The PDK used here is ASAP7 with modified .lib files: the timing, capacitance and power values were changed, while the .lef, .gds and wire RC files are unchanged. All results below are for the modified .lib, and differ from what the original PDK gives.

[src/rtl/upsp_frame_sequencer.sv]
// upsp_frame_sequencer
//
// Frame-level controller for the bicubic upsampling path. A rising edge on
// crf_ac_UPSTART starts a frame. While the frame runs, the block permits
// source-pixel delivery until the source total has been seen. It counts
// destination pixels until the destination total has been seen, and a stall
// watchdog guards the frame. The completion status or the error status is
// written back into the config register file through the AC-side CRF write
// port. The block does not arbitrate anything; it only sequences.
//
// Ports
//   clk, rst_n        clock, asynchronous active-low reset
//   crf_ac_UPSTART    start level from the CRF (edge-detected internally)
//   crf_ac_wbusy      CRF write port busy; the status write waits while high
//   ac_upsp_rvalid    observed source-pixel valid   (AC -> upsampler)
//   upsp_ac_rready    observed source-pixel ready
//   upsp_ac_wvalid    observed destination-pixel valid (upsampler -> AC)
//   ac_upsp_wready    observed destination-pixel ready
//   seq_rd_en         permits access_control to present source pixels
//   seq_wr_en         permits access_control to accept destination pixels
//   ac_crf_wrt        one-cycle CRF write strobe
//   ac_crf_waddr      CRF write address (zero when no strobe)
//   ac_crf_wdata      CRF write data: 1 done, 3 done with overflow, 2 timeout
//   seq_busy          high while running or reporting
//   seq_err           sticky error (timeout or overflow)
//   seq_ovf           sticky: handshake seen beyond the frame total
module upsp_frame_sequencer #(
   parameter int                          CRF_DATA_WIDTH = 32,
   parameter int                          CRF_ADDR_WIDTH = 12,
   parameter int                          SRC_IMG_WIDTH  = 960,
   parameter int                          SRC_IMG_HEIGHT = 540,
   parameter int                          DST_IMG_WIDTH  = 3840,
   parameter int                          DST_IMG_HEIGHT = 2160,
   parameter logic [CRF_ADDR_WIDTH-1:0]   UPEND_ADDR     = 12'h004,
   parameter int                          TIMEOUT_CYCLES = 65535
) (
   input  logic                       clk,
   input  logic                       rst_n,
   input  logic                       crf_ac_UPSTART,
   input  logic                       crf_ac_wbusy,
   input  logic                       ac_upsp_rvalid,
   input  logic                       upsp_ac_rready,
   input  logic                       upsp_ac_wvalid,
   input  logic                       ac_upsp_wready,
   output logic                       seq_rd_en,
   output logic                       seq_wr_en,
   output logic                       ac_crf_wrt,
   output logic [CRF_ADDR_WIDTH-1:0]  ac_crf_waddr,
   output logic [CRF_DATA_WIDTH-1:0]  ac_crf_wdata,
   output logic                       seq_busy,
   output logic                       seq_err,
   output logic                       seq_ovf
);

   localparam int SRC_TOTAL = SRC_IMG_WIDTH * SRC_IMG_HEIGHT;
   localparam int DST_TOTAL = DST_IMG_WIDTH * DST_IMG_HEIGHT;
   localparam int SRC_CW    = $clog2(SRC_TOTAL + 1);
   localparam int DST_CW    = $clog2(DST_TOTAL + 1);
   localparam int TMR_W     = $clog2(TIMEOUT_CYCLES);

   localparam logic [SRC_CW-1:0] SRC_MAX  = SRC_CW'(SRC_TOTAL);
   localparam logic [DST_CW-1:0] DST_MAX  = DST_CW'(DST_TOTAL);
   localparam logic [DST_CW-1:0] DST_LAST = DST_CW'(DST_TOTAL - 1);
   localparam logic [TMR_W-1:0]  TMR_LAST = TMR_W'(TIMEOUT_CYCLES - 1);

   localparam logic [CRF_DATA_WIDTH-1:0] STAT_DONE     = CRF_DATA_WIDTH'(1);
   localparam logic [CRF_DATA_WIDTH-1:0] STAT_TIMEOUT  = CRF_DATA_WIDTH'(2);
   localparam logic [CRF_DATA_WIDTH-1:0] STAT_DONE_OVF = CRF_DATA_WIDTH'(3);

   typedef enum logic [1:0] {
      ST_IDLE   = 2'd0,
      ST_RUN    = 2'd1,
      ST_REPORT = 2'd2,
      ST_ERROR  = 2'd3
   } state_t;

   state_t                      state_q,   state_d;
   logic [SRC_CW-1:0]           src_cnt_q, src_cnt_d;
   logic [DST_CW-1:0]           dst_cnt_q, dst_cnt_d;
   logic [TMR_W-1:0]            timer_q,   timer_d;
   logic                        rd_en_q,   rd_en_d;
   logic                        err_q,     err_d;
   logic                        ovf_q,     ovf_d;
   logic                        wr_pend_q, wr_pend_d;
   logic [CRF_DATA_WIDTH-1:0]   status_q,  status_d;
   logic                        upstart_q;

   logic start;
   logic rd_fire;
   logic wr_fire;
   logic crf_wr;

   assign start   = crf_ac_UPSTART & ~upstart_q;
   assign rd_fire = ac_upsp_rvalid & upsp_ac_rready;
   assign wr_fire = upsp_ac_wvalid & ac_upsp_wready;

   // The status write goes out in the very cycle the CRF port is free, so the
   // strobe is the pending flag qualified by the live busy input.
   assign crf_wr  = wr_pend_q & ~crf_ac_wbusy;

   always_comb begin
      state_d   = state_q;
      src_cnt_d = src_cnt_q;
      dst_cnt_d = dst_cnt_q;
      timer_d   = timer_q;
      rd_en_d   = 1'b0;
      err_d     = err_q;
      ovf_d     = ovf_q;
      wr_pend_d = wr_pend_q;
      status_d  = status_q;

      unique case (state_q)
         ST_IDLE: begin
            if (start) begin
               state_d   = ST_RUN;
               src_cnt_d = '0;
               dst_cnt_d = '0;
               timer_d   = '0;
               err_d     = 1'b0;
               ovf_d     = 1'b0;
            end
         end

         ST_RUN: begin
            // Counters saturate at the frame total; an extra handshake is
            // flagged rather than counted.
            if (rd_fire) begin
               if (src_cnt_q == SRC_MAX) begin
                  ovf_d = 1'b1;
                  err_d = 1'b1;
               end else begin
                  src_cnt_d = src_cnt_q + 1'b1;
               end
            end
            if (wr_fire) begin
               if (dst_cnt_q == DST_MAX) begin
                  ovf_d = 1'b1;
                  err_d = 1'b1;
               end else begin
                  dst_cnt_d = dst_cnt_q + 1'b1;
               end
            end

            // Completion wins over a watchdog expiry in the same cycle.
            if (wr_fire && (dst_cnt_q == DST_LAST)) begin
               state_d   = ST_REPORT;
               wr_pend_d = 1'b1;
               status_d  = ovf_d ? STAT_DONE_OVF : STAT_DONE;
            end else if (!rd_fire && !wr_fire && (timer_q == TMR_LAST)) begin
               state_d   = ST_ERROR;
               err_d     = 1'b1;
               wr_pend_d = 1'b1;
               status_d  = STAT_TIMEOUT;
            end else begin
               timer_d = (rd_fire || wr_fire) ? '0 : timer_q + 1'b1;
               // Looks at the updated count so the permit drops right after
               // the last source pixel of the frame.
               rd_en_d = (src_cnt_d != SRC_MAX);
            end
         end

         ST_REPORT: begin
            if (crf_wr) begin
               wr_pend_d = 1'b0;
               state_d   = ST_IDLE;
            end
         end

         ST_ERROR: begin
            if (start) begin
               // A pending timeout write is abandoned when a new frame starts.
               state_d   = ST_RUN;
               src_cnt_d = '0;
               dst_cnt_d = '0;
               timer_d   = '0;
               err_d     = 1'b0;
               ovf_d     = 1'b0;
               wr_pend_d = 1'b0;
            end else if (crf_wr) begin
               wr_pend_d = 1'b0;
            end
         end

         default: begin
            state_d = ST_IDLE;
         end
      endcase
   end

   always_ff @(posedge clk or negedge rst_n) begin
      if (!rst_n) begin
         state_q   <= ST_IDLE;
         src_cnt_q <= '0;
         dst_cnt_q <= '0;
         timer_q   <= '0;
         rd_en_q   <= 1'b0;
         err_q     <= 1'b0;
         ovf_q     <= 1'b0;
         wr_pend_q <= 1'b0;
         status_q  <= '0;
         upstart_q <= 1'b0;
      end else begin
         state_q   <= state_d;
         src_cnt_q <= src_cnt_d;
         dst_cnt_q <= dst_cnt_d;
         timer_q   <= timer_d;
         rd_en_q   <= rd_en_d;
         err_q     <= err_d;
         ovf_q     <= ovf_d;
         wr_pend_q <= wr_pend_d;
         status_q  <= status_d;
         upstart_q <= crf_ac_UPSTART;
      end
   end

   assign seq_rd_en    = rd_en_q;
   assign seq_wr_en    = (state_q == ST_RUN);
   assign seq_busy     = (state_q == ST_RUN) || (state_q == ST_REPORT);
   assign seq_err      = err_q;
   assign seq_ovf      = ovf_q;
   assign ac_crf_wrt   = crf_wr;
   assign ac_crf_waddr = crf_wr ? UPEND_ADDR : '0;
   assign ac_crf_wdata = crf_wr ? status_q   : '0;

endmodule

[config.mk]
export PLATFORM = asap7
export DESIGN_NAME = upsp_frame_sequencer
export DESIGN_NICKNAME = d
export VERILOG_FILES = /design/src/rtl/upsp_frame_sequencer.sv
export SDC_FILE = /design/constraint.sdc
export NUM_CORES = 1
export LEC_CHECK = 0
export ABC_AREA = 1
export BC_NLDM_LIB_FILES = /design/modified/asap7sc7p5t_AO_RVT_FF_nldm_211120.lib /design/modified/asap7sc7p5t_INVBUF_RVT_FF_nldm_220122.lib /design/modified/asap7sc7p5t_OA_RVT_FF_nldm_211120.lib /design/modified/asap7sc7p5t_SIMPLE_RVT_FF_nldm_211120.lib /design/modified/asap7sc7p5t_SEQ_RVT_FF_nldm_220123.lib
export BUFFER_PORTS_ARGS = -buffer_cell BUFx2_ASAP7_75t_R
export CAP_MARGIN = 20
export CORE_MARGIN = 1
export CORE_UTILIZATION = 55
export CORNER = BC
export CTS_CLUSTER_DIAMETER = 10
export DETAILED_ROUTE_END_ITERATION = 16
export GPL_ROUTABILITY_DRIVEN = 0
export PLACE_DENSITY = 0.77
export RECOVER_POWER = 25
export SLEW_MARGIN = 10
export SYNTH_ARGS = -nofsm -noshare
export SYNTH_HDL_FRONTEND = slang
export SYNTH_SLANG_ARGS = --single-unit
[constraint.sdc]
# times in ps, capacitances in fF
create_clock -name clk -period 250 [get_ports clk]
set_input_delay 25 -clock clk [delete_from_list [all_inputs] [get_ports clk]]
set_output_delay 25 -clock clk [all_outputs]
set_load 1 [all_outputs]
[asap7_excerpts/config.mk]
# Excerpt of asap7/config.mk
# A value set with ?= is a default, which the design's own settings replace.
export DONT_USE_CELLS          = *x1p*_ASAP7* *xp*_ASAP7*
export DONT_USE_CELLS          += SDF* ICG*
export IO_PLACER_H             ?= M4
export IO_PLACER_V             ?= M5
export PLACE_DENSITY ?= 0.60
export MIN_ROUTING_LAYER       ?= M2
export MIN_CLK_ROUTING_LAYER   ?= M4
export MAX_ROUTING_LAYER       ?= M7
[asap7_excerpts/tech.lef]
# Excerpt of asap7/lef/asap7_tech_1x_201209.lef
LAYER M1
  TYPE ROUTING ;
  DIRECTION VERTICAL ;
  PITCH 0.036 ;
  WIDTH 0.018 ;
END M1
LAYER M2
  TYPE ROUTING ;
  DIRECTION HORIZONTAL ;
  WIDTH 0.018 ;
  PITCH 0.045 0.036 ;
END M2
LAYER M3
  TYPE ROUTING ;
  DIRECTION VERTICAL ;
  PITCH 0.036 ;
  WIDTH 0.018 ;
END M3
LAYER M4
  TYPE ROUTING ;
  DIRECTION HORIZONTAL ;
  PITCH 0.048 ;
  WIDTH 0.024 ;
END M4
LAYER M5
  TYPE ROUTING ;
  DIRECTION VERTICAL ;
  PITCH 0.048 ;
  WIDTH 0.024 ;
END M5
LAYER M6
  TYPE ROUTING ;
  DIRECTION HORIZONTAL ;
  PITCH 0.064 ;
  WIDTH 0.032 ;
END M6
LAYER M7
  TYPE ROUTING ;
  DIRECTION VERTICAL ;
  PITCH 0.064 ;
  WIDTH 0.032 ;
  TYPE ROUTING ;
  DIRECTION VERTICAL ;
END M7
# Excerpt of asap7/lef/asap7sc7p5t_28_R_1x_220121a.lef
SITE asap7sc7p5t
  CLASS CORE ;
  SIZE 0.054 BY 0.270 ;
END asap7sc7p5t
[asap7_excerpts/setRC.tcl]
# Excerpt of asap7/setRC.tcl
# Resistance in kohm and capacitance in fF, per um of wire. Final timing uses extracted values instead.
set_layer_rc -layer M2 -resistance 4.62311E-02 -capacitance 1.84542E-01
set_layer_rc -layer M3 -resistance 3.63251E-02 -capacitance 1.53955E-01
set_layer_rc -layer M4 -resistance 2.03083E-02 -capacitance 1.89434E-01
set_layer_rc -layer M5 -resistance 1.93005E-02 -capacitance 1.71593E-01
set_layer_rc -layer M6 -resistance 1.18619E-02 -capacitance 1.76146E-01
set_layer_rc -layer M7 -resistance 1.25311E-02 -capacitance 1.47030E-01
set_wire_rc -signal -resistance 3.23151E-02 -capacitance 1.73323E-01
set_wire_rc -clock -resistance 5.13971E-02 -capacitance 1.44549E-01
[asap7_excerpts/modified/cells.lib]
/* modified .lib (not the original values) */
/* An excerpt, not the whole library; the values are the modified ones that the flow read. Cells:
   for some kinds of gate, the type with the most instances after synthesis of the first run. It
   also covers part of the worst setup path after layout of the first run. Delay tables are given
   for some arcs of that path, cut to the rows and columns near its slews and loads. Where several
   tables fit an arc's edges, the slowest sets its delay; tables that set no delay on this path are
   left out. The other tables are samples, cut to their first index points. All files have the units
   and conditions of the first. Other cells, attributes and tables are omitted. */
/* /design/modified/asap7sc7p5t_AO_RVT_FF_nldm_211120.lib (modified) */
library (asap7sc7p5t_AO_RVT_FF_nldm_211120) {
  delay_model : table_lookup;
  capacitive_load_unit (1,ff);
  leakage_power_unit : "1pW";
  time_unit : "1ps";
  voltage_unit : "1V";
  input_threshold_pct_fall : 50;
  input_threshold_pct_rise : 50;
  nom_voltage : 0.77;
  output_threshold_pct_fall : 50;
  output_threshold_pct_rise : 50;
  slew_lower_threshold_pct_fall : 10;
  slew_lower_threshold_pct_rise : 10;
  slew_upper_threshold_pct_fall : 90;
  slew_upper_threshold_pct_rise : 90;
  lu_table_template (delay_template_7x7_x1) {
    variable_1 : input_net_transition;
    variable_2 : total_output_net_capacitance;
  }
  cell (AO21x2_ASAP7_75t_R) {
    area : 0.10206;
    pin (Y) {
      direction : output;
      function : "(A1 * A2) + (B)";
      timing () {
        related_pin : "B";
        timing_sense : positive_unate;
        timing_type : combinational;
        when : "(!A1 * A2)";
        cell_fall (delay_template_7x7_x1) {
          index_1 ("5, 10");
          index_2 ("5.76, 11.52, 23.04");
          values ( \
            "21.5683, 27.8613, 39.6992", \
            "22.5534, 28.856, 40.689" \
          );
        }
      }
    }
    pin (A1) {
      direction : input;
      capacitance : 0.576261;
    }
    pin (A2) {
      direction : input;
      capacitance : 0.591069;
    }
    pin (B) {
      direction : input;
      capacitance : 0.591304;
    }
  }
  cell (AO32x1_ASAP7_75t_R) {
    area : 0.11664;
    leakage_power () {
      value : 113.469;
    }
    pin (Y) {
      direction : output;
      function : "(A1 * A2 * A3) + (B1 * B2)";
    }
    pin (A1) {
      direction : input;
      capacitance : 0.517018;
    }
    pin (A2) {
      direction : input;
      capacitance : 0.436855;
    }
    pin (A3) {
      direction : input;
      capacitance : 0.481227;
    }
    pin (B1) {
      direction : input;
      capacitance : 0.451895;
    }
    pin (B2) {
      direction : input;
      capacitance : 0.412073;
    }
  }
}
/* /design/modified/asap7sc7p5t_INVBUF_RVT_FF_nldm_220122.lib (modified) */
library (asap7sc7p5t_INVBUF_RVT_FF_nldm_211120) {
  lu_table_template (delay_template_7x7_x1) {
    variable_1 : input_net_transition;
    variable_2 : total_output_net_capacitance;
  }
  cell (BUFx2_ASAP7_75t_R) {
    area : 0.0729;
    leakage_power () {
      value : 152.213;
    }
    pin (Y) {
      direction : output;
      function : "A";
      timing () {
        related_pin : "A";
        timing_sense : positive_unate;
        timing_type : combinational;
        cell_rise (delay_template_7x7_x1) {
          index_1 ("5, 10");
          index_2 ("1.44, 2.88");
          values ( \
            "8.85477, 10.4506", \
            "9.91875, 11.5105" \
          );
        }
      }
    }
    pin (A) {
      direction : input;
      capacitance : 0.594353;
    }
  }
  cell (INVx1_ASAP7_75t_R) {
    area : 0.04374;
    leakage_power () {
      value : 38.161;
    }
    pin (Y) {
      direction : output;
      function : "!A";
      timing () {
        related_pin : "A";
        timing_sense : negative_unate;
        timing_type : combinational;
        cell_rise (delay_template_7x7_x1) {
          index_1 ("10, 20, 40");
          index_2 ("5.76, 11.52, 23.04");
          values ( \
            "14.939, 26.0994, 48.3821", \
            "17.5216, 28.6467, 50.8774", \
            "22.6504, 33.9517, 56.2713" \
          );
        }
      }
    }
    pin (A) {
      direction : input;
      capacitance : 0.813622;
    }
  }
}
/* /design/modified/asap7sc7p5t_OA_RVT_FF_nldm_211120.lib (modified) */
library (asap7sc7p5t_OA_RVT_FF_nldm_211120) {
  lu_table_template (delay_template_7x7_x1) {
    variable_1 : input_net_transition;
    variable_2 : total_output_net_capacitance;
  }
  cell (OAI22x1_ASAP7_75t_R) {
    area : 0.1458;
    leakage_power () {
      value : 151.298;
    }
    pin (Y) {
      direction : output;
      function : "(!A1 * !A2) + (!B1 * !B2)";
      timing () {
        related_pin : "A1";
        timing_sense : negative_unate;
        timing_type : combinational;
        cell_rise (delay_template_7x7_x1) {
          index_1 ("5, 10, 20");
          index_2 ("0.72, 1.44");
          values ( \
            "7.1181, 9.02009", \
            "8.16928, 10.0657", \
            "9.7079, 11.9496" \
          );
        }
      }
    }
    pin (A1) {
      direction : input;
      capacitance : 1.6767;
    }
    pin (A2) {
      direction : input;
      capacitance : 1.86927;
    }
    pin (B1) {
      direction : input;
      capacitance : 1.54615;
    }
    pin (B2) {
      direction : input;
      capacitance : 1.74896;
    }
  }
}
/* /design/modified/asap7sc7p5t_SIMPLE_RVT_FF_nldm_211120.lib (modified) */
library (asap7sc7p5t_SIMPLE_RVT_FF_nldm_250407) {
  lu_table_template (delay_template_7x7) {
    variable_1 : input_net_transition;
    variable_2 : total_output_net_capacitance;
  }
  power_lut_template (power_template_7x7) {
    variable_1 : input_transition_time;
    variable_2 : total_output_net_capacitance;
  }
  cell (AND2x2_ASAP7_75t_R) {
    area : 0.08748;
    pin (Y) {
      direction : output;
      function : "(A * B)";
      timing () {
        related_pin : "A";
        timing_sense : positive_unate;
        timing_type : combinational;
        cell_rise (delay_template_7x7) {
          index_1 ("10, 20, 40, 80");
          index_2 ("11.52, 23.04");
          values ( \
            "16.7148, 25.1484", \
            "17.6956, 26.1305", \
            "19.1973, 27.6466", \
            "21.1554, 29.641" \
          );
        }
      }
    }
    pin (A) {
      direction : input;
      capacitance : 0.718219;
    }
    pin (B) {
      direction : input;
      capacitance : 0.732804;
    }
  }
  cell (AND3x1_ASAP7_75t_R) {
    area : 0.08748;
    cell_leakage_power : 137.992;
    leakage_power () {
      value : 137.992;
    }
    pin (Y) {
      direction : output;
      function : "(A * B * C)";
    }
    pin (A) {
      direction : input;
      capacitance : 0.829719;
    }
    pin (B) {
      direction : input;
      capacitance : 0.777808;
    }
    pin (C) {
      direction : input;
      capacitance : 0.81968;
    }
  }
  cell (NAND2x1_ASAP7_75t_R) {
    area : 0.08748;
    cell_leakage_power : 156.269;
    leakage_power () {
      value : 156.269;
    }
    pin (Y) {
      direction : output;
      function : "(!A) + (!B)";
      timing () {
        related_pin : "B";
        timing_sense : negative_unate;
        timing_type : combinational;
        cell_rise (delay_template_7x7) {
          index_1 ("5, 10");
          index_2 ("0.72, 1.44");
          values ( \
            "3.48858, 4.65477", \
            "4.37017, 5.55318" \
          );
        }
      }
      internal_power () {
        related_pin : "B";
        rise_power (power_template_7x7) {
          index_1 ("5, 10");
          index_2 ("0.72, 1.44, 2.88");
          values ( \
            "0.303021, 0.3313, 0.357174", \
            "0.276373, 0.300908, 0.329445" \
          );
        }
      }
    }
    pin (A) {
      direction : input;
      capacitance : 1.12214;
    }
    pin (B) {
      direction : input;
      capacitance : 1.12377;
    }
  }
  cell (NOR2x1_ASAP7_75t_R) {
    area : 0.08748;
    cell_leakage_power : 56.4237;
    leakage_power () {
      value : 56.4237;
    }
    pin (Y) {
      direction : output;
      function : "(!A * !B)";
    }
    pin (A) {
      direction : input;
      capacitance : 1.02407;
    }
    pin (B) {
      direction : input;
      capacitance : 1.03794;
    }
  }
  cell (NOR2x2_ASAP7_75t_R) {
    area : 0.1458;
    pin (Y) {
      direction : output;
      function : "(!A * !B)";
      timing () {
        related_pin : "A";
        timing_sense : negative_unate;
        timing_type : combinational;
        cell_fall (delay_template_7x7) {
          index_1 ("20, 40");
          index_2 ("2.88, 5.76, 11.52");
          values ( \
            "12.1086, 15.7057, 22.0833", \
            "15.6319, 20.2993, 27.8913" \
          );
        }
      }
    }
    pin (A) {
      direction : input;
      capacitance : 1.98181;
    }
    pin (B) {
      direction : input;
      capacitance : 2.09299;
    }
  }
  cell (OR2x2_ASAP7_75t_R) {
    area : 0.08748;
    cell_leakage_power : 144.179;
    leakage_power () {
      value : 144.179;
    }
    pin (Y) {
      direction : output;
      function : "(A) + (B)";
    }
    pin (A) {
      direction : input;
      capacitance : 0.591343;
    }
    pin (B) {
      direction : input;
      capacitance : 0.589203;
    }
  }
  cell (OR3x1_ASAP7_75t_R) {
    area : 0.08748;
    pin (Y) {
      direction : output;
      function : "(A) + (B) + (C)";
      timing () {
        related_pin : "A";
        timing_sense : positive_unate;
        timing_type : combinational;
        cell_fall (delay_template_7x7) {
          index_1 ("20, 40, 80, 160");
          index_2 ("0.72, 1.44, 2.88");
          values ( \
            "12.8058, 14.2864, 16.7571", \
            "15.3893, 16.92, 19.4544", \
            "19.2304, 20.7922, 23.3445", \
            "25.0586, 26.7397, 29.4" \
          );
        }
      }
    }
    pin (A) {
      direction : input;
      capacitance : 0.673306;
    }
    pin (B) {
      direction : input;
      capacitance : 0.631583;
    }
    pin (C) {
      direction : input;
      capacitance : 0.665656;
    }
  }
  cell (TIEHIx1_ASAP7_75t_R) {
    area : 0.04374;
    cell_leakage_power : 1.19349;
    leakage_power () {
      value : 1.19349;
    }
    pin (H) {
      direction : output;
      function : "1";
    }
  }
  cell (XOR2x2_ASAP7_75t_R) {
    area : 0.16038;
    cell_leakage_power : 272.856;
    leakage_power () {
      value : 272.856;
    }
    pin (Y) {
      direction : output;
      function : "(A * !B) + (!A * B)";
      timing () {
        related_pin : "A";
        timing_sense : non_unate;
        timing_type : combinational;
        cell_rise (delay_template_7x7) {
          index_1 ("5, 10");
          index_2 ("1.44, 2.88");
          values ( \
            "12.2049, 13.5708", \
            "12.9801, 14.3483" \
          );
        }
      }
      internal_power () {
        related_pin : "B";
        rise_power (power_template_7x7) {
          index_1 ("5, 10");
          index_2 ("1.44, 2.88");
          values ( \
            "1.68026, 1.6978", \
            "1.66435, 1.68544" \
          );
        }
      }
    }
    pin (A) {
      direction : input;
      capacitance : 0.946035;
    }
    pin (B) {
      direction : input;
      capacitance : 1.02765;
    }
  }
}
/* /design/modified/asap7sc7p5t_SEQ_RVT_FF_nldm_220123.lib (modified) */
library (asap7sc7p5t_SEQ_RVT_FF_nldm_220123) {
  lu_table_template (delay_template_7x7) {
    variable_1 : input_net_transition;
    variable_2 : total_output_net_capacitance;
  }
  power_lut_template (passive_power_template_7x1) {
    variable_1 : input_transition_time;
  }
  cell (DFFASRHQNx1_ASAP7_75t_R) {
    area : 0.37908;
    leakage_power () {
      value : 312.7;
    }
    pin (QN) {
      direction : output;
      function : "IQN";
      timing () {
        related_pin : "CLK";
        timing_sense : non_unate;
        timing_type : rising_edge;
        cell_fall (delay_template_7x7) {
          index_1 ("5, 10, 20, 40");
          index_2 ("0.72, 1.44, 2.88");
          values ( \
            "23.3743, 25.882, 29.9242", \
            "24.3549, 26.8659, 30.9085", \
            "26.1484, 28.6553, 32.7034", \
            "28.8044, 31.3092, 35.3515" \
          );
        }
      }
    }
    pin (CLK) {
      direction : input;
      capacitance : 0.608814;
      internal_power () {
        when : "(!D * !RESETN * !SETN * !QN)";
        rise_power (passive_power_template_7x1) {
          index_1 ("5, 10");
          values ( \
            "0.371295, 0.365923" \
          );
        }
      }
    }
    pin (D) {
      direction : input;
      capacitance : 0.754349;
    }
    pin (RESETN) {
      direction : input;
      capacitance : 0.97152;
    }
    pin (SETN) {
      direction : input;
      capacitance : 1.409;
    }
    ff (IQN,IQNN) {
      clear : "!SETN";
      clocked_on : "CLK";
      next_state : "!D";
      preset : "!RESETN";
    }
  }
}
Results with the modified .lib:
-- Yosys cells after proc, flatten, opt, wreduce, memory -nomap -nowiden
Cells that the tools add are included.
- flip-flop bits (word level): 97
- input bits: 8
- logic and storage cells: 98
- add/subtract/negate cells: 3
- equality and inequality tests: 15
- muxes and demuxes: 46
- bitwise logic cells: 6
- reductions and logical operators: 18
- operator list (operator ; count):
    32-bit 2-to-1 mux ; 3
    19-bit 2-to-1 mux ; 4
    23-bit 2-to-1 mux ; 3
    16-bit 2-to-1 mux ; 4
    23-bit equality test (second input constant) ; 2
    23-bit case mux with 2 select lines ; 1
    19-bit case mux with 2 select lines ; 1
    16-bit case mux with 2 select lines ; 1
    23-bit by 1-bit adder with 23-bit output (second input constant) ; 1
    19-bit by 1-bit adder with 19-bit output (second input constant) ; 1
    19-bit equality test (second input constant) ; 1
    1-bit 2-to-1 mux ; 19
    19-bit != test (second input constant) ; 1
    16-bit by 1-bit adder with 16-bit output (second input constant) ; 1
    16-bit equality test (second input constant) ; 1
    2-bit 2-to-1 mux ; 5
    2-bit != test (second input constant) ; 4
    4-bit AND reduction ; 2
    2-bit case mux with 3 select lines ; 1
    2-bit AND reduction ; 3
    1-bit AND ; 4
    2-bit equality test (second input constant) ; 2
    2-bit by 1-bit != test with 1-bit output (second input constant) ; 2
    1-bit case mux with 2 select lines ; 2
    13 further kinds ; 19

-- Depth between registers and ports, before layout
Gate-level depths: netlist of the first run.
- depth in word-level cells: 8
- gate-level depth with buffers: 12

-- Worst setup path after synthesis of the first run
Ideal clock, no wire load.
- path type: flip-flop to flip-flop
- start: reg dst_cnt_q[1]
- end: reg timer_q[12]
- data arrival time: 134.6 ps
- required time: 240.7 ps
- setup slack: 106.1 ps
- cell stages (with the launch flop): 12
- buffers on the path: 1
- clock period less this slack: 143.9 ps
- cells stage by stage: DFFASRHQNx1 NOR2x2 AND3x4 NAND2x1 INVx1 AND3x1 NAND2x2 NAND3x2 NAND2x2 BUFx4f OR2x2 NAND2x1
- longest elaborated chain between the ends: 4
- ends and longest elaborated chain (item ; RTL line ; text):
    start: declaration ; 79 ; logic [DST_CW-1:0] dst_cnt_q, dst_cnt_d;
    start signal: assignment ; 205 ; dst_cnt_q <= dst_cnt_d;
    23-bit equality test ; 145 ; if (wr_fire && (dst_cnt_q == DST_LAST)) begin
    1-bit logical AND ; 145 ;
    2-bit != test (no source line) ; n/a ;
    4-bit AND reduction (no source line) ; n/a ;
    end signal: assignment ; 206 ; timer_q <= timer_d;
    end: declaration ; 80 ; logic [TMR_W-1:0] timer_q, timer_d;
No other way between the ends.
A chain may end at the register's enable or synchronous reset.

-- Worst setup path after layout of the first run
- start: reg state_q[0]
- end: reg dst_cnt_q[2]
- longest elaborated chain between the ends: 4
- elaborated cells on any way between the ends: 10
- ends and longest elaborated chain (item ; RTL line ; text):
    start: declaration ; 77 ; state_t state_q, state_d;
    start signal: assignment ; 203 ; state_q <= state_d;
    2-bit equality test / 2-bit zero test (equally long branches) ; 112 ; unique case (state_q)
    2-bit OR reduction (no source line) ; n/a ;
    2-bit by 1-bit != test with 1-bit output (no source line) / 2-bit nonzero test (equally long branches) ; n/a ;
    4-bit AND reduction (no source line) ; n/a ;
Several ways; a longest one is shown, not always the timed one.

-- Cells and area after synthesis of the first run, for the excerpt's cell types
- instances and area (cell type ; count ; area (µm²)):
    NAND2x1 ; 116 ; 10.148
    INVx1 ; 72 ; 3.149
    DFFASRHQNx1 ; 67 ; 25.398
    BUFx2 ; 54 ; 3.937
    AND3x1 ; 43 ; 3.762
    XOR2x2 ; 40 ; 6.415
    AND2x2 ; 33 ; 2.887
    NOR2x1 ; 31 ; 2.712
    OR2x2 ; 22 ; 1.925
    OR3x1 ; 14 ; 1.225
    OAI22x1 ; 9 ; 1.312
    AO32x1 ; 9 ; 1.050
    NOR2x2 ; 3 ; 0.437
    AO21x2 ; 1 ; 0.102
    TIEHIx1 ; 1 ; 0.044
    types not in the excerpt (19) ; 91 ; 11.664
    all cells ; 606 ; 76.166

-- Cell delays on the worst setup path of the routed design of the first run
With extracted wires. A load is pins plus wire; the timer also models wire resistance, so a delay can differ from the table's value at that load.
- path type: flip-flop to flip-flop
- clock arrival at the launching flip-flop: 32.4 ps
- arc by arc (cell type ; timing arc ; edges ; input wire delay (ps) ; input transition (ps) ; fanout ; output load (fF) ; cell delay (ps)):
    DFFASRHQNx1 ; CLK -> QN ; rise -> fall ; 0.0 ; 13.5 ; 3 ; 2.35 ; 30.0
    INVx1 ; A -> Y ; fall -> rise ; 0.1 ; 15.7 ; 11 ; 7.59 ; 19.5
    AND2x2 ; A -> Y ; rise -> rise ; 0.8 ; 36.8 ; 17 ; 20.87 ; 24.4
    NOR2x2 ; A -> Y ; rise -> fall ; 1.2 ; 39.3 ; 13 ; 9.71 ; 24.3
    INVx2 ; A -> Y ; fall -> rise ; 2.7 ; 35.1 ; 2 ; 1.90 ; 8.5
    NAND2x1 ; B -> Y ; rise -> fall ; 0.1 ; 10.3 ; 1 ; 0.71 ; 3.5
    AO21x2 ; B -> Y ; fall -> fall ; 0.1 ; 4.3 ; 4 ; 6.41 ; 21.9
    NAND2x2 ; B -> Y ; fall -> rise ; 0.6 ; 18.3 ; 13 ; 18.91 ; 17.4
    INVx2 ; A -> Y ; rise -> fall ; 3.8 ; 39.7 ; 31 ; 32.71 ; 33.1
    OR3x1 ; A -> Y ; fall -> fall ; 12.0 ; 78.2 ; 1 ; 1.20 ; 20.1
    NAND2x1 ; B -> Y ; fall -> rise ; 0.1 ; 7.2 ; 1 ; 0.95 ; 4.2
- data arrival time: 260.8 ps
- required time: 273.6 ps
- setup slack: 12.8 ps

Results with the modified .lib:
==> impl_metrics.toml, run 1 <==
[status]
outcome = "finished, final reports clean"

[sta]
worst_slack_ps = 12.8
fin_skew_ps = 2.54
worst_pin_slew_ps = 207
fin_crit_ps = 237
hold_violations = 0
fin_tns_setup_ps = 0
timing.hold.ws_ps = 8.70
timing.fmax_ghz = 4.22
fin_crit_sh = 0.949
maxSlewHeadroom = 0.355
setup_viol = 0
drv_slew = 0
grt_setup_unrepaired = "no"

[cells_and_area]
finalNonFillerCells = 773
finish.utilization = 0.600
fin_nets = 690
multi_input_area_um2 = 42.7
regArea_um2 = 25.4
fin_area_um2 = 81.6
area_delta_synth_final_pct = 7.18
fill_cells = 747
drive_gt1_frac = 0.215
antenna_cells = 0

[setup_path]
timing.rr.end = "dst_cnt_q[2]"
endpoint = "dst_cnt_q[2]"
crit_start = "state_q[0]"
path_class = "flop to flop"
cp.required_ps = 274
worstPathMaxFanout = 31
rr_worst_depth = 10
r2r-start = "state_q[0]"
critPathLaunchType = "flop"
ff2ff_setup_slack_ps = 13
cp-end-kind = "flop"
arrival_ps = 261

[pwr]
ir_worst_vdd_mv = 3.28
powerDensity_mw_per_mm2 = 8290
total_power_mw = 0.677
seq_power_share = 0.460
pwr-share-comb = 0.060
p_sw_mw = 0.220
sw_frac_of_total = 0.325
clkPwrFrac = 0.479
p_int_mw = 0.457
p_leak_nw = 83.0

[routing]
via_per_inst = 6.53
num_vias = 5049
drt-total-wl_mm = 1.33
drt-initial-drc-count = 163
drtAntennaViolNets = 0
wl_per_cell_um = 1.72
drc = 0
dr.pass1.iters = 4

[yosys]
syn_area_per_cell_um2 = 0.126
synth_top_area_share = 0.333
synth_area_leaders = "DFFASRHQNx1, NAND2x1, XOR2x2, NAND3x1, BUFx2"
synth_cells = 606
synth_cell_types = 34
yosys-top-cells-count = "NAND2x1, INVx1, DFFASRHQNx1, BUFx2, AND3x1"
async_flop_share = 1.00
syn_area_um2 = 76.2
synth-seq-cells = 67
synth_ff_type = "DFFASRHQNx1"
yosysSeqAreaShare = 0.333
post-synth-top-count-cell = "NAND2x1"
ys.warnings.count = 1
yosysTopAreaCell = "DFFASRHQNx1"

[grt]
grt_start_max_net_pins = 68
overflow = 0
m3_usage = 0.175
grt_pass1_wl_mm = 2.19
busiest_layer = "M2"
first_global_vias = 4671
track_usage = 0.0873
grtUsagem4 = 0.0193
grt_use_m2 = 0.204

[placement]
portBuffers = 16
dp_slack_ps = 24.3
dp_cells = 755
dp_hpwl_um = 986
place_area_um2 = 80.0

[clock_network]
cts.path.max_buffers = 2
numCtsBuffers = 9
cts_hold_buffers = 2
clk_root_buffer_cell = "BUFx4"
cts_resized = 0
clock_latency_ps = 33
cts_tree = "built"
post_cts.repair.setup_buffers = 0
cts_max_level = 3
cts_sinks = 67
clk_pin_slew_ps = 14

[floorplanning]
fp.dieW_um = 13.8
num_rows = 43
start_util = 0.560
die_y_um = 13.8
core_um2 = 136
die-area_um2 = 190
io_pins = 58

[worst_hold_path]
hp-class = "input port to flop"

[run]
drv_cap = 0
## registers in the layout, summed over array words and instances (netlist names)
signal / cells
status_q: 2
timer_q: 16
wr_pend_q: 1
seq_ovf: 1
src_cnt_q: 19
upstart_q: 1
state_q: 2
seq_err: 1
seq_rd_en: 1
dst_cnt_q: 23
## how the worst min path moves through the flow
stage,startpoint,end,slack (ps),cells past startpoint
2_1_floorplan,rst_n,dst_cnt_q[0],14,0
3_3_place_gp,status_q[1],status_q[1],26,1
3_5_place_dp,status_q[1],status_q[1],26,1
4_1_cts,rst_n,src_cnt_q[6],8,2
5_1_grt,crf_ac_UPSTART,upstart_q,8,3
6_report,crf_ac_UPSTART,upstart_q,9,3
## cell type report
cell class                 count  share of cell area
multi-input combinational    401               0.523
sequential                    67               0.311
tie                          108              0.0579
inverter                      74              0.0400
tap                           86              0.0307
timing repair buffer          21              0.0191
clock buffer                  10              0.0127
clock inverter                 6             0.00589
## worst max-delay path, stage by stage (launching register included)
cell,delay [ps]
DFFASRHQNx1,30
INVx1,19
AND2x2,24
NOR2x2,24
INVx2,8
NAND2x1,3
AO21x2,22
NAND2x2,17
INVx2,33
OR3x1,20
NAND2x1,4
## placed cells by master (no fill, tap or decap), drive strengths merged, types with 27 or more instances in the layout
| cell | count |
|---|---|
| INV | 80 |
| NOR2 | 34 |
| AND3 | 44 |
| DFFASRHQN | 67 |
| BUF | 31 |
| XOR2 | 40 |
| TIELO | 41 |
| AND2 | 33 |
| NAND2 | 119 |
| TIEHI | 67 |
| NAND3 | 27 |
## per-layer routing
| layer | wire [µm] | up-vias |
|---|---|---|
| M1 | - | 1934 |
| M2 | 514 | 2782 |
| M3 | 668 | 291 |
| M4 | 110 | 42 |
| M5 | 35 | 0 |
| M6 | 0 | 0 |
| M7 | 0 | - |
## power groups by stage
| stage | logic, mW | clock network, mW | registers [mW] |
|---|---|---|---|
| final | 0.0407 | 0.324 | 0.312 |
| after global routing | 0.0439 | 0.342 | 0.311 |
| after CTS | 0.0405 | 0.329 | 0.311 |
| after detailed placement | 0.0397 | 0 | 0.319 |
| after global placement | 0.0394 | 0 | 0.319 |
| after floorplan | 0.0417 | 0 | 0.319 |
## cell families (layout without fill, tap and decap cells)
group / after synthesis / in the layout / synth area share
AO/OA/AOI/OAI: 39 / 39 / 0.0618
XOR/XNOR: 45 / 45 / 0.0948
buffers and inverters: 136 / 111 / 0.105
flip-flops: 67 / 67 / 0.333
other: 2 / 108 / 0.00115
AND/OR/NAND/NOR: 317 / 317 / 0.404
No activity file was read; power rests on OpenSTA's default activity.
==> inputs of run 2 (changes only) <==
CELL_PAD_IN_SITES_DETAIL_PLACEMENT = 1   (was default)
CELL_PAD_IN_SITES_GLOBAL_PLACEMENT = 1   (was default)
CORE_UTILIZATION = 51   (was 55)
PLACE_DENSITY = default   (was 0.77)
PLACE_DENSITY_LB_ADDON = 0.1   (was default)
RECOVER_POWER = 100   (was 25)
Results with the modified .lib:
==> run 2 against run 1 <==
Net effect:
- clock-buffer cell count grew 2
- clock power grew 1%
- flip-flop and latch count is the same
- fmax grew 7.3%
- non-clock buffer count grew 3
- register-to-register slack gained 16 ps
- first-iteration DRC count shrank 51%
- global-route usage grew 0.42 points
- wire length grew 9.6%
- critical endpoint is now dst_cnt_q[14]
==> impl_metrics.toml, run 2 (same netlist as run 1, synthesis figures left out) <==
[placement]
dp_slack_ps = 44.5
place_area_um2 = 80.4
portBuffers = 16
dp_hpwl_mm = 1.11
dp_cells = 760

[pwr]
p_leak_nw = 82.9
total_power_mw = 0.680
ir_worst_vdd_mv = 2.76
powerDensity_mw_per_mm2 = 8350

[clock_network]
cts_max_level = 3
cts_hold_buffers = 1
cts_sinks = 67
numCtsBuffers = 9
cts_resized = 0
cts_tree = "built"
cts.path.max_buffers = 2
clock_latency_ps = 33
clk_pin_slew_ps = 12
clk_root_buffer_cell = "BUFx4"
post_cts.repair.setup_buffers = 0

[sta]
fin_skew_ps = 2.60
worst_pin_slew_ps = 131
hold_violations = 0
setup_viol = 0
timing.fmax_ghz = 4.52
drv_slew = 0
fin_crit_sh = 0.884
worst_slack_ps = 28.9
timing.hold.ws_ps = 10.2
maxSlewHeadroom = 0.591
grt_setup_unrepaired = "no"
fin_crit_ps = 221
fin_tns_setup_ps = 0

[cells_and_area]
fin_nets = 693
finalNonFillerCells = 778
drive_gt1_frac = 0.209
largest_reg_flops = 23
reg_top3 = "dst_cnt_q (23), src_cnt_q (19), timer_q (16)"
area_delta_synth_final_pct = 7.03
fin_area_um2 = 81.5
finish.utilization = 0.565
largest_register = "dst_cnt_q"
final_cell_mix = "NAND2x1, INVx1, DFFASRHQNx1, TIEHIx1, AND3x1"
fill_cells = 1114
antenna_cells = 0
final_common_cell = "NAND2x1"

[routing]
drt-total-wl_mm = 1.46
drtAntennaViolNets = 0
wl_per_cell_um = 1.87
num_vias = 4992
drt-initial-drc-count = 80
dr.pass1.iters = 4
via_per_inst = 6.42
drc = 0

[setup_path]
worstPathMaxFanout = 18
crit_start = "state_q[0]"
path_class = "flop to flop"
r2r-start = "state_q[0]"
cp.required_ps = 273
critPathLaunchType = "flop"
timing.rr.end = "dst_cnt_q[14]"
rr_worst_depth = 11
ff2ff_setup_slack_ps = 29
arrival_ps = 245
cp-end-kind = "flop"

[floorplanning]
fp.dieW_um = 14.2
io_pins = 58
core_um2 = 144
die-area_um2 = 202
die_y_um = 14.2
start_util = 0.528
num_rows = 44

[worst_hold_path]
min_to = "upstart_q"
min_from = "crf_ac_UPSTART"
hold_depth = 3
hp-class = "input port to flop"

[grt]
grt_pass1_wl_mm = 2.33
grt_start_max_net_pins = 44
first_global_vias = 4879
overflow = 0
track_usage = 0.0915

[status]
outcome = "finished, final reports clean"

[run]
drv_cap = 0
## run 2: per-layer routing
layer / vias up / GRT usage / routed length [µm]
M7: - / 0 / 0
M3: 207 / 0.188 / 733
M6: 0 / 0 / 0
M1: 1940 / - / -
M5: 0 / 0.0272 / 38
M2: 2808 / 0.207 / 575
M4: 37 / 0.0235 / 110
## run 2: how the worst max path moves through the flow
stage / to / depth (start not counted) / slack [ps]
floorplan: timer_q[12] / 11 / 106
global placement: dst_cnt_q[13] / 11 / 50
CTS: dst_cnt_q[14] / 11 / 44
finish: dst_cnt_q[14] / 11 / 29
detailed placement: dst_cnt_q[14] / 11 / 45
global route: dst_cnt_q[14] / 11 / 19
## run 2: cell type report
type,instances,area [µm²],area share
Clock buffer,12,1.25,0.0154
Clock inverter,4,0.292,0.00358
Inverter,74,3.27,0.0401
Multi-Input combinational cell,401,42.2,0.518
Sequential cell,67,25.4,0.312
Tap cell,88,2.57,0.0315
Tie cell,108,4.72,0.0580
Timing Repair Buffer,24,1.78,0.0218
## run 2: power breakdown
group | total [mW] | internal [mW] | switching [mW]
Combinational | 0.0413 | 0.00696 | 0.0342
Sequential | 0.311 | 0.311 | 0.000149
Clock | 0.328 | 0.157 | 0.171
Total | 0.680 | 0.475 | 0.206
## run 2: worst max-delay path, stage by stage (launching register included)
cell and delay (ps):
DFFASRHQNx1 30, INVx1 19, AND2x2 22, NOR2x1 35
INVx2 10, NAND2x1 4, AO21x1 25, NAND2x2 8
INVx2 16, BUFx3 19, OR3x1 13, NAND2x1 4
==> inputs of run 3 (changes only) <==
CORE_ASPECT_RATIO = 1.75   (was default)
Results with the modified .lib:
==> run 3 against run 2 <==
Net effect:
- first-iteration DRC count rose by 39%
- register-to-register slack got worse by 18 ps
- design area increased by 0.91%
- wire length rose by 11%
- via count decreased by 0.82%
- global-route usage increased by 0.79 points
- cell count increased by 3.5%
- fmax shrank 7.7%
- critical endpoint is now dst_cnt_q[8]
- largest cell class unchanged
==> impl_metrics.toml, run 3 (same netlist as run 1, synthesis figures left out) <==
[routing]
drt-initial-drc-count = 111
drtAntennaViolNets = 0
drt-m2-wl_um = 478
m3WireLength_um = 998
drt-total-wl_mm = 1.62
dr.pass1.iters = 4
wl_m4_um = 63
drc = 0
num_vias = 4951
wl_per_cell_um = 2.01
via_per_inst = 6.15

[sta]
fin_skew_ps = 2.69
worst_pin_slew_ps = 143
drv_slew = 0
timing.hold.ws_ps = 8.66
fin_tns_setup_ps = 0
grt_setup_unrepaired = "no"
fin_crit_sh = 0.958
hold_violations = 0
maxSlewHeadroom = 0.553
fin_crit_ps = 240
timing.fmax_ghz = 4.17
setup_viol = 0

[clock_network]
post_cts.repair.setup_buffers = 0
cts.path.max_buffers = 2
cts_max_level = 3
cts_resized = 0
numCtsBuffers = 9
clk_root_buffer_cell = "BUFx4"
clk_pin_slew_ps = 14
cts_tree = "built"
clock_latency_ps = 33
cts_sinks = 67

[status]
outcome = "finished, final reports clean"

[setup_path]
arrival_ps = 263
worstPathMaxFanout = 31
rr_worst_depth = 10
path_cells = "INVx1, AND2x2, NOR2x2, INVx1, NAND2x1, AO21x2, NAND2x2, INVx2, OR3x1, NAND2x1"
ff2ff_setup_slack_ps = 10
path_class = "flop to flop"
max_stage_delay_ps = 36
cp-end-kind = "flop"
crit_path_top_delay_cell = "INVx2"
critPathLaunchType = "flop"
cp.required_ps = 274

[cells_and_area]
finish.utilization = 0.563
fin_nets = 690
antenna_cells = 0
largest_reg_flops = 23
largest_register = "dst_cnt_q"
regArea_um2 = 25.4
final_cell_mix = "NAND2x1, INVx1, DFFASRHQNx1, TIEHIx1, AND3x1"
reg_top3 = "dst_cnt_q (23), src_cnt_q (19), timer_q (16)"
multi_input_area_um2 = 42.4
fill_cells = 1151
final_common_cell = "NAND2x1"
area_delta_synth_final_pct = 8.00
drive_gt1_frac = 0.208
fin_area_um2 = 82.3

[pwr]
p_leak_nw = 82.4
total_power_mw = 0.684
ir_worst_vdd_mv = 4.47
powerDensity_mw_per_mm2 = 8310

[floorplanning]
io_pins = 58
core_um2 = 146
die_y_um = 18.2
fp.dieW_um = 11.2
num_rows = 59
die-area_um2 = 204
start_util = 0.521

[grt]
first_global_vias = 5042
overflow = 0
grt_start_max_net_pins = 44
grt_pass1_wl_mm = 2.51
track_usage = 0.0994

[worst_hold_path]
hp-class = "input port to flop"
hold_depth = 3

[placement]
dp_hpwl_mm = 1.29
place_area_um2 = 81.0
portBuffers = 16

[run]
drv_cap = 0
[run 3: changes by cell type in the layout (fill, tap and decap cells not counted)]
| cell | delta |
|---|---|
| BUFx3 | -2 |
| INVx2 | -1 |
| BUFx2 | -1 |
| NOR2x1 | -2 |
| INVx1 | +1 |
| AO21x2 | +1 |
| NOR2x2 | +2 |
| AO21x1 | -1 |
[run 3: path summary, 6_finish.rpt]
path / start / end
worst max-delay path: state_q[0] / dst_cnt_q[8]
worst min-delay path: crf_ac_UPSTART / upstart_q
worst max register to register: state_q[0] / dst_cnt_q[8]
worst min register to register: status_q[1] / status_q[1]
max in group asynchronous: rst_n / dst_cnt_q[20]
min in group asynchronous: rst_n / seq_rd_en
[run 3: cell type report]
type                    instances  area share
clock buffers                  12      0.0152
clock inverters                 4     0.00354
inverters                      74      0.0395
multi-input cells             401       0.515
flip-flops and latches         67       0.309
well taps                     118      0.0418
tie cells                     108      0.0574
repair buffers                 21      0.0186
[run 3: metal layers]
layer  GRT usage  up-vias  part of all wire
M4        0.0181       62             0.039
M5        0.0381        0             0.047
M3         0.251      177              0.62
M7             0        -                 0
M6             0        0                 0
M1             -     1934                 -
M2         0.167     2778              0.30
[run 3: through the flow]
stage	worst slack [ps]	instances
floorplan	106	712
global placement	27.3	787
detailed placement	21.4	787
CTS	18.6	805
global route	6.30	805
finish	10.5	805
[run 3: power by group]
group	total (mW)	internal (mW)	leakage (nW)	switching, mW
clock network	0.330	0.157	1.87	0.174
logic	0.0416	0.00697	68.0	0.0346
registers	0.311	0.311	12.6	0.000166
total	0.684	0.475	82.4	0.209
[run 3: timing repair]
action / CTS / global route
endpoints found under the setup margin: 0 / 0
hold buffers: 2 / 0
endpoints found under the hold margin: 1 / 0
[run 3: critical path, delay by kind of cell (launching register included)]
family / cells / cell delay [ps]
AOI/OAI and AO/OA: 1 / 22
buffers and inverters: 3 / 67
and+or+nand+nor: 6 / 94
DFF: 1 / 30
